**src/rtl/value_to_pay_calc_if.sv**
```systemverilog
// rtl/value_to_pay_calc_if.sv - client/button inputs and price outputs of the price calculator
// master drives selections and buttons; slave is the calculator.
interface value_to_pay_calc_if;
  logic       clientA;
  logic       clientB;
  logic       timeButton;
  logic       confirmButton;
  logic       cancelButton;
  logic [4:0] valueToPay;
  logic       valueValid;
  logic       busy;

  modport master (
    output clientA, clientB, timeButton, confirmButton, cancelButton,
    input  valueToPay, valueValid, busy
  );

  modport slave (
    input  clientA, clientB, timeButton, confirmButton, cancelButton,
    output valueToPay, valueValid, busy
  );
endinterface

```
**src/rtl/value_to_pay_calc.sv**
```systemverilog
// rtl/value_to_pay_calc.sv - latches a client, counts time units, registers a confirmed price
// All outputs are registered; button inputs act on their rising edge only.
module value_to_pay_calc #(
  parameter int RATE_A      = 2,
  parameter int RATE_B      = 4,
  parameter int MAX_UNITS_A = 8,
  parameter int MAX_UNITS_B = 7
) (
  input logic                clk,
  input logic                reset,
  value_to_pay_calc_if.slave bus
);

  typedef enum logic [1:0] {
    IDLE  = 2'd0,
    COUNT = 2'd1,
    DONE  = 2'd2
  } state_t;

  localparam logic [4:0] RATE_A5 = 5'(RATE_A);
  localparam logic [4:0] RATE_B5 = 5'(RATE_B);
  localparam logic [3:0] MAX_A4  = 4'(MAX_UNITS_A);
  localparam logic [3:0] MAX_B4  = 4'(MAX_UNITS_B);

  state_t     state;
  logic [3:0] units;
  logic       clientSel;
  logic       timeQ;
  logic       confirmQ;
  logic       cancelQ;

  logic       timeEdge;
  logic       confirmEdge;
  logic       cancelEdge;
  logic [3:0] maxUnits;
  logic [4:0] price;

  assign timeEdge    = bus.timeButton    & ~timeQ;
  assign confirmEdge = bus.confirmButton & ~confirmQ;
  assign cancelEdge  = bus.cancelButton  & ~cancelQ;

  always_comb begin
    maxUnits = clientSel ? MAX_B4 : MAX_A4;
    price    = (clientSel ? RATE_B5 : RATE_A5) * {1'b0, units};
  end

  always_ff @(posedge clk) begin
    if (reset) begin
      state          <= IDLE;
      units          <= 4'd0;
      clientSel      <= 1'b0;
      // History starts high so a button held through reset release does not fire.
      timeQ          <= 1'b1;
      confirmQ       <= 1'b1;
      cancelQ        <= 1'b1;
      bus.valueToPay <= 5'd0;
      bus.valueValid <= 1'b0;
      bus.busy       <= 1'b0;
    end else begin
      timeQ    <= bus.timeButton;
      confirmQ <= bus.confirmButton;
      cancelQ  <= bus.cancelButton;

      case (state)
        IDLE: begin
          if (timeEdge && (bus.clientA ^ bus.clientB)) begin
            clientSel <= bus.clientB;
            units     <= 4'd1;
            state     <= COUNT;
            bus.busy  <= 1'b1;
          end
        end

        COUNT: begin
          // cancel outranks confirm, which outranks another time unit
          if (cancelEdge) begin
            state    <= IDLE;
            units    <= 4'd0;
            bus.busy <= 1'b0;
          end else if (confirmEdge) begin
            state          <= DONE;
            bus.valueToPay <= price;
            bus.valueValid <= 1'b1;
            bus.busy       <= 1'b0;
          end else if (timeEdge && (units < maxUnits)) begin
            units <= units + 4'd1;
          end
        end

        DONE: begin
          if (cancelEdge || confirmEdge) begin
            state          <= IDLE;
            units          <= 4'd0;
            bus.valueToPay <= 5'd0;
            bus.valueValid <= 1'b0;
          end
        end

        default: begin
          state          <= IDLE;
          units          <= 4'd0;
          bus.valueToPay <= 5'd0;
          bus.valueValid <= 1'b0;
          bus.busy       <= 1'b0;
        end
      endcase
    end
  end

endmodule

```
**src/flat_wrapper.sv**
```systemverilog
// flat-port wrapper written by rule: the top's interface ports become plain ports
module value_to_pay_calc_flat 
#(
  parameter int RATE_A      = 2,
  parameter int RATE_B      = 4,
  parameter int MAX_UNITS_A = 8,
  parameter int MAX_UNITS_B = 7
)
  (clk, reset, bus_clientA, bus_clientB, bus_timeButton, bus_confirmButton, bus_cancelButton, bus_valueToPay, bus_valueValid, bus_busy);
  value_to_pay_calc_if bus_i ();
  input logic clk;
  input logic reset;
  input wire logic [$bits(bus_i.clientA)-1:0] bus_clientA;
  input wire logic [$bits(bus_i.clientB)-1:0] bus_clientB;
  input wire logic [$bits(bus_i.timeButton)-1:0] bus_timeButton;
  input wire logic [$bits(bus_i.confirmButton)-1:0] bus_confirmButton;
  input wire logic [$bits(bus_i.cancelButton)-1:0] bus_cancelButton;
  output wire logic [$bits(bus_i.valueToPay)-1:0] bus_valueToPay;
  output wire logic [$bits(bus_i.valueValid)-1:0] bus_valueValid;
  output wire logic [$bits(bus_i.busy)-1:0] bus_busy;
  assign bus_i.clientA = bus_clientA;
  assign bus_i.clientB = bus_clientB;
  assign bus_i.timeButton = bus_timeButton;
  assign bus_i.confirmButton = bus_confirmButton;
  assign bus_i.cancelButton = bus_cancelButton;
  assign bus_valueToPay = bus_i.valueToPay;
  assign bus_valueValid = bus_i.valueValid;
  assign bus_busy = bus_i.busy;
  value_to_pay_calc #(.RATE_A(RATE_A), .RATE_B(RATE_B), .MAX_UNITS_A(MAX_UNITS_A), .MAX_UNITS_B(MAX_UNITS_B)) u_core (.clk(clk), .reset(reset), .bus(bus_i));
endmodule
```
**config.mk**
```make
export PLATFORM = asap7
export DESIGN_NAME = value_to_pay_calc_flat
export DESIGN_NICKNAME = d
export VERILOG_FILES = /design/src/rtl/value_to_pay_calc_if.sv /design/src/rtl/value_to_pay_calc.sv /design/src/flat_wrapper.sv
export SDC_FILE = /design/constraint.sdc
export NUM_CORES = 1
export LEC_CHECK = 0
export ABC_AREA = 1
export BUFFER_PORTS_ARGS = -buffer_cell BUFx4_ASAP7_75t_R
export CORE_UTILIZATION = 44
export CORNER = BC
export DETAILED_ROUTE_END_ITERATION = 6
export PLACE_DENSITY = 0.67
export SLEW_MARGIN = 20
export SYNTH_ARGS = -nofsm -noshare
export SYNTH_HDL_FRONTEND = slang
export SYNTH_SLANG_ARGS = --single-unit
```
**constraint.sdc**
```tcl
# times in ps, capacitances in fF
create_clock -name clk -period 150 [get_ports clk]
set_input_delay 7.5 -clock clk [delete_from_list [all_inputs] [get_ports clk]]
set_output_delay 7.5 -clock clk [all_outputs]
set_load 2 [all_outputs]
```
# Word-level counts from Yosys, hierarchy flattened

Index checks and enable logic that the tools add are counted.
Widths: inputs -> output; s select.

Word-level logic and storage cells: 64
Latch bits: 0
Memories kept: 0
Bits in read-only memories: 0
Input bits: 7
Register bits after elaboration: 17
RAM bits: 0

Equality and inequality tests: 9
Shift operators: 0
Div/mod/pow operators: 0
Multiply operators: 1
$lt $le $gt $ge: 1
Reduce and logical (&&, ||, !) cells: 9
Bitwise operators: 9
Muxes and demuxes: 25
$add $sub $neg: 1

Operators with widths:

| cell                | number |
|---|---|
| $mux 4              | 6 |
| $mux 5              | 3 |
| $pmux 5 s3          | 1 |
| $pmux 4 s3          | 1 |
| $mux 2              | 4 |
| $reduce_and 4->1    | 2 |
| $mux 1              | 6 |
| $ne 2x1->1 const B  | 3 |
| $ne 3x1->1 const B  | 2 |
| $pmux 1 s3          | 2 |
| $pmux 2 s3          | 1 |
| $reduce_and 3->1    | 2 |
| $mul 5x4->5         | 1 |
| $not 1->1           | 5 |
| $add 4x1->4 const B | 1 |
| $lt 4x4->1          | 1 |
| $and 1x1->1         | 3 |
| $mux 3              | 1 |
| $ne 3x3->1 const B  | 1 |
| $eq 2x1->1 const B  | 1 |
| $eq 2x2->1 const B  | 1 |
| $logic_and 1x1->1   | 2 |
| $logic_not 2->1     | 1 |
| $ne 2x2->1 const B  | 1 |
| 3 further kinds     | 3 |

# Longest topological paths before layout

Gate-level depths: netlist (run 1).

Word-level depth: 7
Mapped depth: 8

# Least setup slack after synthesis (run 1)

No wires, ideal clock.

Path type: register to register
Start point: reg u_core.state[1]
End point: reg u_core.bus.busy (netlist name)
Stages on the path, launching flop included: 9
Required time: 138.4 ps
Period minus slack after synthesis: 150.6 ps
Arrival: 139.0 ps
Slack: -0.6 ps
Path through: DFFHQNx1 -> INVx2 -> NOR2x1 -> NAND2x2 -> INVx3 -> NAND2x1 -> NAND2x1 -> OAI21x1 -> AOI21x1

Longest elaborated chain between the ends: 3
Elaborated cells on any way between the ends: 8
Classes of those cells: 4 x eq/ne; 1 x mux; 1 x bitwise; 2 x reduce/logical

RTL lines:

| item                                                      | line                    | source |
|---|---|---|
| from (decl)                                               | value_to_pay_calc.sv:25 | `state_t state;` |
| from (signal assigned)                                    | value_to_pay_calc.sv:49 | `state <= IDLE;` |
| from (signal assigned)                                    | value_to_pay_calc.sv:69 | `state <= COUNT;` |
| from (signal assigned)                                    | value_to_pay_calc.sv:77 | `state <= IDLE;` |
| $eq 2x1->1, or another cell as far along                  | value_to_pay_calc.sv:64 | `case (state)` |
| $ne 3x1->1 (no source line), or another cell as far along | -                       |  |
| $reduce_and 3->1 (no source line)                         | -                       |  |

Parallel ways exist; a longest one is shown, timed or not.
A chain may end at the register's enable or synchronous reset.

# Final worst setup path (run 1)

Start point: reg u_core.state[1]
End point: reg u_core.units[0]

Longest elaborated chain between the ends: 3
Elaborated cells on any way between the ends: 9
Classes of those cells: 6 x eq/ne; 1 x mux; 2 x reduce/logical

RTL lines:

| item                                                      | line                    | source |
|---|---|---|
| $eq 2x1->1, or another cell as far along                  | value_to_pay_calc.sv:64 |  |
| $ne 3x3->1 (no source line), or another cell as far along | -                       |  |
| $reduce_and 4->1 (no source line)                         | -                       |  |
| to (signal assigned)                                      | value_to_pay_calc.sv:86 | `units <= units + 4'd1;` |
| to (decl)                                                 | value_to_pay_calc.sv:26 | `logic [3:0] units;` |

Parallel ways exist; a longest one is shown, timed or not.

==> run_results.csv, run 1 <==
group,metric,value,unit
floorplan,rows,21,
floorplan,start_util,45.8,%
critical_path,r2r_cells,6,
synthesis,synth.avg_cell_area,0.124,um^2
detailed_routing,ant_nets,0,
critical_path,max_stage_delay,53,ps
clocking,cts_tree,"done",
critical_path,end_kind,"register",
critical_path,r2r_slack,5,ps
power,leakagePower,13.0,nW
detailed_routing,vias_per_cell,5.28,
critical_path,cp.arrival,168,ps
detailed_routing,vias,1019,
power,p_sw_share,27.6,%
worst_hold_path,hp-class,"in2reg",
power,p_total,0.000322,W
critical_path,crit_top_cell,"AOI21x1",
worst_hold_path,hold_depth,3,
global_routing,overflow,0,
synthesis,yosys.area.top_type,"DFFHQNx1",
sta,fin_worst_skew,2.31,ps
clocking,clk_latency,33,ps
critical_path,start_kind,"register",
detailed_routing,drt_wl_total,238,um
sta,max-slew-margin-rel,86.1,%
sta,rsz0062_at_grt,"yes",
power,power_density,16900,nW/um^2
global_routing,grt_max_degree,16,
detailed_routing,wl_m3,110,um
clocking,htree_levels,1,
synthesis,synth_top_cell_area_share,30.8,%
synthesis,yosysWarningCount,1,
detailed_routing,m4_length,16,um
floorplan,core_area,33.1,um^2
place,port_buffers,12,
sta,min_period,145,ps
place,dpl.cell_count,184,
detailed_routing,drtPass1Iterations,2,
cells_and_area,layout.nets,159,
sta,whs,4.83,ps
power,p_comb_share,18.0,%
synthesis,synthTopCellsByArea,"DFFHQNx1, AOI21x1, OAI21x1",
power,p_sw,0.0000889,W
global_routing,grt.total_usage,5.45,%
detailed_routing,wl_per_cell,1.23,um
critical_path,crit_path_top_delay_cell,"DFFHQNx2",
cells_and_area,mostFrequentLayoutCells,"INVx1, AOI21x1, OAI21x1, DFFHQNx1, BUFx3",
cells_and_area,layoutNonFillerInstCount,193,
synthesis,ys_seq_area_share,30.8,%
sta,finalCritPeriodShare,96.7,%
place,dp_slack,1.78,ps
cells_and_area,layout_commonest_cell,"INVx1",
sta,slew_violations,0,
clocking,cts_sinks,16,
sta,final_hold_viol_count,0,
clocking,cts_inserted_buffers,3,
run,drv_cap,0,
synthesis,ys_ff_latch,16,
floorplan,die_h,7.86,um
synthesis,synth_fp_nets,129,
detailed_routing,drtIter0Drc,17,
sta,setup_violations,0,
place,gp_congestion,0.477,
status,outcome,"complete, no violations",
sta,finalSetupTns,0,ps
synthesis,synthCells,122,
global_routing,grt_pass1_wl,413,um
power,clkPwrFrac,30.3,%
detailed_routing,wl_m2,102,um
power,power_frac_seq,51.7,%
synthesis,ys_types,23,
critical_path,worstPathMaxFanout,4,
synthesis,netlist_area,15.1,um^2
sta,fmax,6900,MHz
clocking,clockRootBuffer,"BUFx2",
floorplan,io-pin-count,14,
place,hpwl,202,um
floorplan,dieArea,61.8,um^2
clocking,cts_max_path_buffers,2,
power,p_int,0.000233,W
cells_and_area,num_antenna_cells,0,
floorplan,die_w,7.86,um
clocking,clkSlewWorstSetupHoldPaths,21,ps
cells_and_area,layout-drive-gt1-share,39.7,%
detailed_routing,drc_errors,0,
global_routing,grt_pass1_vias,1038,
sta,worst_pin_slew,44.5,ps
critical_path,crit_path_cell_trace,"AND2x2 -> INVx1 -> AOI21x1 -> NOR2x2 -> NAND3x1 -> AOI21x1",
power,max-vdd-ir-drop,0.0104,V
cells_and_area,area_growth,26.0,%
cells_and_area,fill_cells,176,
critical_path,setup.worst_path.class,"reg2reg",
critical_path,required,173,ps
sta,layout_setup_ws,4.99,ps
==> metrics by stage <==
| stage | util (%) | cell area (um^2) |
|---|---|---|
| 2_1_floorplan | - | 15.1 |
| 3_3_place_gp | 55.5 | 18.3 |
| 3_5_place_dp | 55.5 | 18.3 |
| 4_1_cts | 57.6 | 19.0 |
| 5_1_grt | 57.7 | 19.1 |
| 6_report | 57.7 | 19.1 |
==> kinds of logic after synthesis <==
| logic type | synth area share [%] |
|---|---|
| flops | 30.8 |
| buf+inv | 9.54 |
| xor+xnor | 3.18 |
| other cells | 0.289 |
| simple gates | 29.9 |
| compound gates | 26.3 |
==> what timing repair did <==
| item | CTS | global route |
|---|---|---|
| setup endpoints to repair | 0 | 5 |
| endpoints found under the hold margin | 15 | 0 |
| hold buffers | 5 | 0 |
| resized for setup | 0 | 2 |
| setup buffers | 0 | 0 |
==> cell type report <==
cell class	instances	area, um^2	area share [%]
Tie cell	1	0.0437	0.229
Sequential cell	16	4.68	24.5
Clock buffer	4	0.335	1.76
Multi-Input combinational cell	78	9.00	47.2
Inverter	22	1.06	5.58
Timing Repair Buffer	30	2.73	14.3
Tap cell	42	1.22	6.42
==> power by group through the flow <==
stage | Combinational [W] | Clock, W | Sequential, W
floorplan | 0.0000406 | 0 | 0.000173
global placement | 0.0000551 | 0 | 0.000173
detailed placement | 0.0000553 | 0 | 0.000173
CTS | 0.0000584 | 0.0000994 | 0.000167
global route | 0.0000605 | 0.000104 | 0.000167
finish | 0.0000579 | 0.0000974 | 0.000167
==> routing by layer <==
metal / up-vias / track usage, % / part of all wire (%)
M1: 440 / - / -
M2: 538 / 11.8 / 43
M3: 32 / 10.9 / 46
M4: 9 / 1.94 / 6.7
M5: 0 / 2.09 / 3.4
M6: 0 / 0 / 0
M7: - / 0 / 0
==> worst max-delay path: cells and delay by family (launching register included) <==
| kind | cells | cell delay (ps) |
|---|---|---|
| AOI/OAI and AO/OA | 2 | 21 |
| buffers and inverters | 1 | 11 |
| and+or+nand+nor | 3 | 49 |
| DFF | 1 | 53 |
==> cell usage after synthesis <==
cell type and n:
INVx3 2, NAND2x2 4, OR2x2 3, XOR2x2 1
NAND3x1 7, AO21x1 3, OR4x2 1, NOR2x2 3
INVx1 17, NAND2x1 9, AND2x2 4, NOR3x1 1
BUFx2 4, AOI21x1 16, XNOR2x2 2, INVx2 3
TIELOx1 1, AND3x1 1, DFFHQNx1 16, NOR2x1 7
OAI21x1 15, BUFx3 1, OA21x2 1
==> registers in the layout, indices dropped and copies added (netlist names) <==
signal and cells:
u_core.bus.valueToPay 4, u_core.clientSel 1, u_core.confirmQ 1, u_core.cancelQ 1, u_core.bus.valueValid 1, u_core.state 2
u_core.bus.busy 1, u_core.units 4, u_core.timeQ 1
==> path summary, 6_finish.rpt <==
| kind | start | end |
|---|---|---|
| worst max-delay path | u_core.state[1] | u_core.units[0] |
| worst min-delay path | reset | u_core.bus.valueValid |
| worst max register to register | u_core.state[1] | u_core.units[0] |
| worst min register to register | u_core.bus.valueToPay[2] | u_core.bus.valueToPay[2] |
Note: power is estimated with default switching activity, not from simulation.
==> inputs of run 2 (changes only) <==
Settings changed: ABC_AREA 1 to unset, PLACE_DENSITY 0.67 to 0.68.
==> run_results.csv, run 2 <==
group,metric,value,unit
detailed_routing,wl_per_cell,1.39,um
cells_and_area,final_core_util,61.2,%
floorplan,start_util,45.7,%
power,leakagePower,13.1,nW
detailed_routing,drc_errors,0,
floorplan,core_area,29.5,um^2
synthesis,yosysWarningCount,1,
global_routing,overflow,0,
cells_and_area,num_antenna_cells,0,
cells_and_area,mostFrequentLayoutCells,"BUFx3, DFFHQNx1, INVx1, BUFx4, BUFx2",
synthesis,synth_comb_area_leader,"simple AND/OR/NAND/NOR gates",
power,p_int,0.000239,W
synthesis,synth_most_common_cell,"DFFHQNx1",
detailed_routing,vias,1062,
power,power_frac_seq,51.6,%
clocking,clockRootBuffer,"BUFx2",
sta,rsz0062_at_grt,"yes",
critical_path,setup.worst_path.class,"reg2reg",
sta,finalCritPeriodShare,102,%
place,hpwl,191,um
power,p_sw_share,26.1,%
cells_and_area,largestRegisters,"u_core.bus.valueToPay x4, u_core.units x4, u_core.state x2",
power,power_density,18000,nW/um^2
sta,fmax,6550,MHz
sta,final_hold_viol_count,0,
cells_and_area,layout-drive-gt1-share,55.1,%
synthesis,yosys.area_share.simple,28.5,%
critical_path,end_kind,"register",
cells_and_area,area_growth,33.9,%
sta,min_period,153,ps
clocking,clk_latency,33,ps
detailed_routing,ant_nets,0,
clocking,htree_levels,1,
clocking,clkSlewWorstSetupHoldPaths,23,ps
status,failed_checks,"setup timing",
place,port_buffers,12,
power,max-vdd-ir-drop,0.00770,V
detailed_routing,vias_per_cell,5.97,
synthesis,yosys.area.top_type,"DFFHQNx1",
floorplan,die_w,7.53,um
critical_path,cp.arrival,188,ps
sta,layout_setup_ws,-2.57,ps
global_routing,use_m3,12.8,%
synthesis,synth_fp_nets,113,
synthesis,synth_compound_area_share,25.5,%
clocking,postCtsSetupRepairBufs,0,
power,p_total,0.000324,W
sta,slew_violations,0,
critical_path,start_kind,"register",
synthesis,synth_common_cells,"DFFHQNx1, INVx1, AO21x1",
sta,max-slew-margin-rel,83.0,%
status,outcome,"finished, violations left",
synthesis,ys_seq_area_share,34.7,%
sta,fin_worst_skew,2.45,ps
clocking,cts_max_path_buffers,2,
synthesis,synth_top_cell_area_share,34.7,%
power,p_comb_share,18.1,%
synthesis,synth_ff_type,"DFFHQNx1",
global_routing,use_m4,1.80,%
power,p_sw,0.0000847,W
global_routing,grt_pass1_wl,437,um
clocking,cts_sinks,16,
floorplan,die_h,7.53,um
sta,worst_pin_slew,54.4,ps
synthesis,ys_types,32,
synthesis,ys_ff_latch,16,
clocking,cts_tree,"done",
global_routing,grtUsagem2,11.6,%
synthesis,synthCells,106,
synthesis,synthAdderAreaFrac,0,%
floorplan,rows,20,
cells_and_area,layout_commonest_cell,"BUFx3",
worst_hold_path,hp-class,"in2reg",
sta,finalSetupTns,-2.90,ps
place,gp_congestion,0.499,
run,drv_cap,0,
synthesis,async_flop_share,0,%
synthesis,synth.avg_cell_area,0.127,um^2
global_routing,grt_pass1_vias,1060,
cells_and_area,layout.nets,146,
floorplan,dieArea,56.7,um^2
synthesis,synthTopCellsByArea,"DFFHQNx1, AO21x1, AND2x2",
power,clkPwrFrac,30.3,%
global_routing,grt_max_degree,12,
detailed_routing,drt_wl_total,247,um
synthesis,netlist_area,13.5,um^2
critical_path,worstPathMaxFanout,4,
clocking,cts_inserted_buffers,3,
detailed_routing,drtIter0Drc,34,
floorplan,io-pin-count,14,
critical_path,required,185,ps
synthesis,synth-xor-area-share,1.19,%
sta,setup_violations,2,
global_routing,top_usage_layer,"M3",
detailed_routing,drtPass1Iterations,2,
global_routing,grt.total_usage,5.83,%
[run 2: cell type report]
class	instances	area (um^2)
timing repair buffer	36	3.43
tie	1	0.0437
clock buffer	4	0.335
tap	40	1.17
multi-input combinational	68	7.76
fill	162	11.4
inverter	13	0.612
sequential	16	4.68
[run 2: path summary, 6_finish.rpt]
kind	cells after the start	endpoint	slack (ps)	start
setup / recovery	4	u_core.units[0]	-3	u_core.confirmQ
hold / removal	3	u_core.timeQ	5	bus_timeButton
setup reg to reg	4	u_core.units[0]	-3	u_core.confirmQ
hold reg to reg	2	u_core.bus.busy	50	u_core.bus.busy
[run 2: repair_timing]
action / 4_1_cts / 5_1_grt
gates resized for setup: 3 / 3
endpoints found under the hold margin: 5 / 0
pin swaps: 4 / 2
gates cloned: 0 / 0
hold buffers: 5 / 0
endpoints found under the setup margin: 4 / 8
[run 2: logic make-up (layout without fill, tap and decap cells)]
group,Yosys count,after routing
flip-flops,16,16
AND/OR/NAND/NOR,39,39
XOR/XNOR,1,1
buffers and inverters,21,53
other,1,1
AO/OA/AOI/OAI,28,28
[run 2: stage by stage]
stage / hold WS (ps) / cell area [um^2] / setup slack (ps) / cells
floorplan: 12.7 / 13.6 / -9.08 / 106
global placement: 25.1 / 17.0 / -4.59 / 169
detailed placement: 25.0 / 17.0 / -7.17 / 169
CTS: 4.42 / 17.7 / -1.82 / 178
global route: 3.92 / 18.0 / -4.61 / 178
finish: 4.68 / 18.0 / -2.57 / 178
[run 2: power groups by stage]
stage               Clock [W]  Sequential, W  Combinational, W
global placement            0       0.000174         0.0000528
detailed placement          0       0.000174         0.0000532
CTS                 0.0000999       0.000167         0.0000565
global route         0.000104       0.000167         0.0000609
floorplan                   0       0.000175         0.0000344
finish              0.0000983       0.000167         0.0000586
[run 2: routing by layer]
| layer | routed length (um) | vias up | share of wire (%) |
|---|---|---|---|
| M6 | 0 | 0 | 0 |
| M2 | 89 | 560 | 36 |
| M1 | - | 432 | - |
| M5 | 8 | 0 | 3.2 |
| M7 | 0 | - | 0 |
| M4 | 17 | 15 | 6.9 |
| M3 | 131 | 55 | 53 |
[run 2: worst max-delay path, cell delays in order (launching register included)]
cell and delay, ps:
DFFHQNx1 42, AND2x2 20, OR4x2 37, OA211x2 29, OA221x2 26
==> inputs of run 3 (changes only) <==
--- a/config.mk
+++ b/config.mk
@@ -11,2 +11,3 @@
 export DETAILED_ROUTE_END_ITERATION = 6
+export MAX_ROUTING_LAYER = M5
 export PLACE_DENSITY = 0.68
==> constraint.sdc (replaced) <==
# times in ps, capacitances in fF
create_clock -name clk -period 150 [get_ports clk]
set_input_delay 15 -clock clk [delete_from_list [all_inputs] [get_ports clk]]
set_output_delay 15 -clock clk [all_outputs]
set_load 2 [all_outputs]
==> run_results.csv, run 3 (same netlist as run 2, synthesis figures left out) <==
group,metric,value,unit
cells_and_area,regArea,4.69,um^2
detailed_routing,drc_errors,0,
cells_and_area,layout.nets,143,
global_routing,grt_pass1_vias,1044,
clocking,clockRootBuffer,"BUFx2",
clocking,cts_max_path_buffers,2,
place,port_buffers,12,
cells_and_area,num_antenna_cells,0,
status,outcome,"finished, violations left",
clocking,clkSlewWorstSetupHoldPaths,21,ps
clocking,postCtsSetupRepairBufs,0,
floorplan,die_h,7.53,um
cells_and_area,layout-drive-gt1-share,54.1,%
floorplan,die_w,7.53,um
place,hpwl,202,um
global_routing,grt_pass1_wl,421,um
power,max-vdd-ir-drop,0.00827,V
power,leakagePower,12.7,nW
sta,layout_setup_ws,-3.53,ps
detailed_routing,drtIter0Drc,17,
critical_path,r2r-end,"u_core.bus.valueToPay[1]",
clocking,clk_latency,33,ps
status,failed_checks,"setup timing",
floorplan,io-pin-count,14,
global_routing,overflow,0,
sta,max-slew-margin-rel,89.5,%
cells_and_area,layout_commonest_cell,"BUFx3",
critical_path,endpoint,"u_core.bus.valueToPay[1]",
sta,fin_worst_skew,2.62,ps
detailed_routing,wl_per_cell,1.42,um
critical_path,end_kind,"register",
floorplan,start_util,45.7,%
critical_path,r2r_cells,5,
global_routing,grt_max_degree,10,
floorplan,dieArea,56.7,um^2
critical_path,setup.worst_path.class,"reg2reg",
cells_and_area,largestRegisters,"u_core.bus.valueToPay x4, u_core.units x4, u_core.state x2",
sta,finalSetupTns,-6.57,ps
critical_path,cp.arrival,187,ps
clocking,cts_sinks,16,
detailed_routing,ant_nets,0,
critical_path,r2r_slack,-4,ps
place,dp_slack,-12.5,ps
cells_and_area,mostFrequentLayoutCells,"BUFx3, DFFHQNx1, INVx1, BUFx4, AND2x2",
clocking,cts_inserted_buffers,3,
sta,rsz0062_at_grt,"yes",
detailed_routing,m4_length,9,um
place,dpl.cell_count,169,
critical_path,reg2reg_from,"u_core.state[0]",
sta,setup_violations,2,
floorplan,rows,20,
cells_and_area,layoutNonFillerInstCount,175,
clocking,cts_tree,"done",
detailed_routing,drt_wl_total,248,um
critical_path,worstPathMaxFanout,5,
cells_and_area,multi_input_area,7.52,um^2
detailed_routing,vias_per_cell,5.88,
critical_path,required,183,ps
cells_and_area,area_growth,30.7,%
detailed_routing,drtPass1Iterations,2,
critical_path,start_kind,"register",
sta,whs,1.71,ps
detailed_routing,wl_m3,137,um
worst_hold_path,hp-class,"in2reg",
clocking,htree_levels,1,
sta,fmax,6510,MHz
sta,min_period,154,ps
sta,finalCritPeriodShare,102,%
cells_and_area,fill_cells,175,
critical_path,crit_path_start,"u_core.state[0]",
run,drv_cap,0,
worst_hold_path,min-delay-start,"bus_confirmButton",
sta,worst_pin_slew,33.5,ps
floorplan,core_area,29.5,um^2
detailed_routing,wl_m2,93,um
sta,final_hold_viol_count,0,
power,power_density,18200,nW/um^2
place,gp_congestion,0.511,
sta,slew_violations,0,
global_routing,grt.total_usage,7.37,%
detailed_routing,vias,1029,
run 3: cell count changes in the layout (fill, tap and decap cells not counted), sizes merged:
cell and change:
BUF -3
run 3: area by class of cell:
| class | instances | area share [%] |
|---|---|---|
| clock buffer | 4 | 1.91 |
| multi-input combinational | 68 | 42.8 |
| tap | 40 | 6.63 |
| tie | 1 | 0.249 |
| inverter | 13 | 3.48 |
| timing repair buffer | 33 | 18.2 |
| sequential | 16 | 26.7 |
run 3: worst min-delay path by stage:
stage | depth (start not counted) | to | slack (ps)
after floorplan | 1 | u_core.cancelQ | 20
after global placement | 2 | u_core.bus.busy | 33
after detailed placement | 2 | u_core.bus.busy | 33
after CTS | 2 | u_core.timeQ | 0.8
after global routing | 2 | u_core.confirmQ | 0.09
final | 2 | u_core.confirmQ | 2
run 3: critical path, cell delays in order (launching register included):
cell	delay, ps
DFFHQNx2	57
BUFx6f	19
AO21x1	15
AO21x2	20
AO33x2	28
AND2x2	14
run 3: per-layer routing:
| metal | track usage (%) | vias to the layer above | share of wire, % |
|---|---|---|---|
| M1 | - | 427 | - |
| M2 | 11.0 | 548 | 38 |
| M3 | 12.8 | 41 | 55 |
| M4 | 1.51 | 13 | 3.6 |
| M5 | 1.91 | 0 | 3.2 |
| M6 | - | 0 | 0 |
| M7 | - | - | 0 |
run 3: timing repair:
action	CTS	global route
hold buffers	1	1
endpoints found under the setup margin	8	8
pin swaps	3	4
hold endpoints to repair	2	1
resized for setup	5	2
gates cloned	0	0
run 3: stage by stage:
stage | util (%) | cell area (um^2) | total power [W]
after floorplan | - | 13.6 | 0.000209
after global placement | 57.3 | 16.9 | 0.000226
after detailed placement | 57.3 | 16.9 | 0.000226
after CTS | 59.1 | 17.4 | 0.000320
after global routing | 59.7 | 17.6 | 0.000329
final | 59.7 | 17.6 | 0.000320
run 3: report_power, final:
| group | internal (W) | switching [W] |
|---|---|---|
| clock network | 0.0000431 | 0.0000531 |
| registers | 0.000165 | 0.00000326 |
| logic | 0.0000296 | 0.0000255 |
| total | 0.000238 | 0.0000819 |
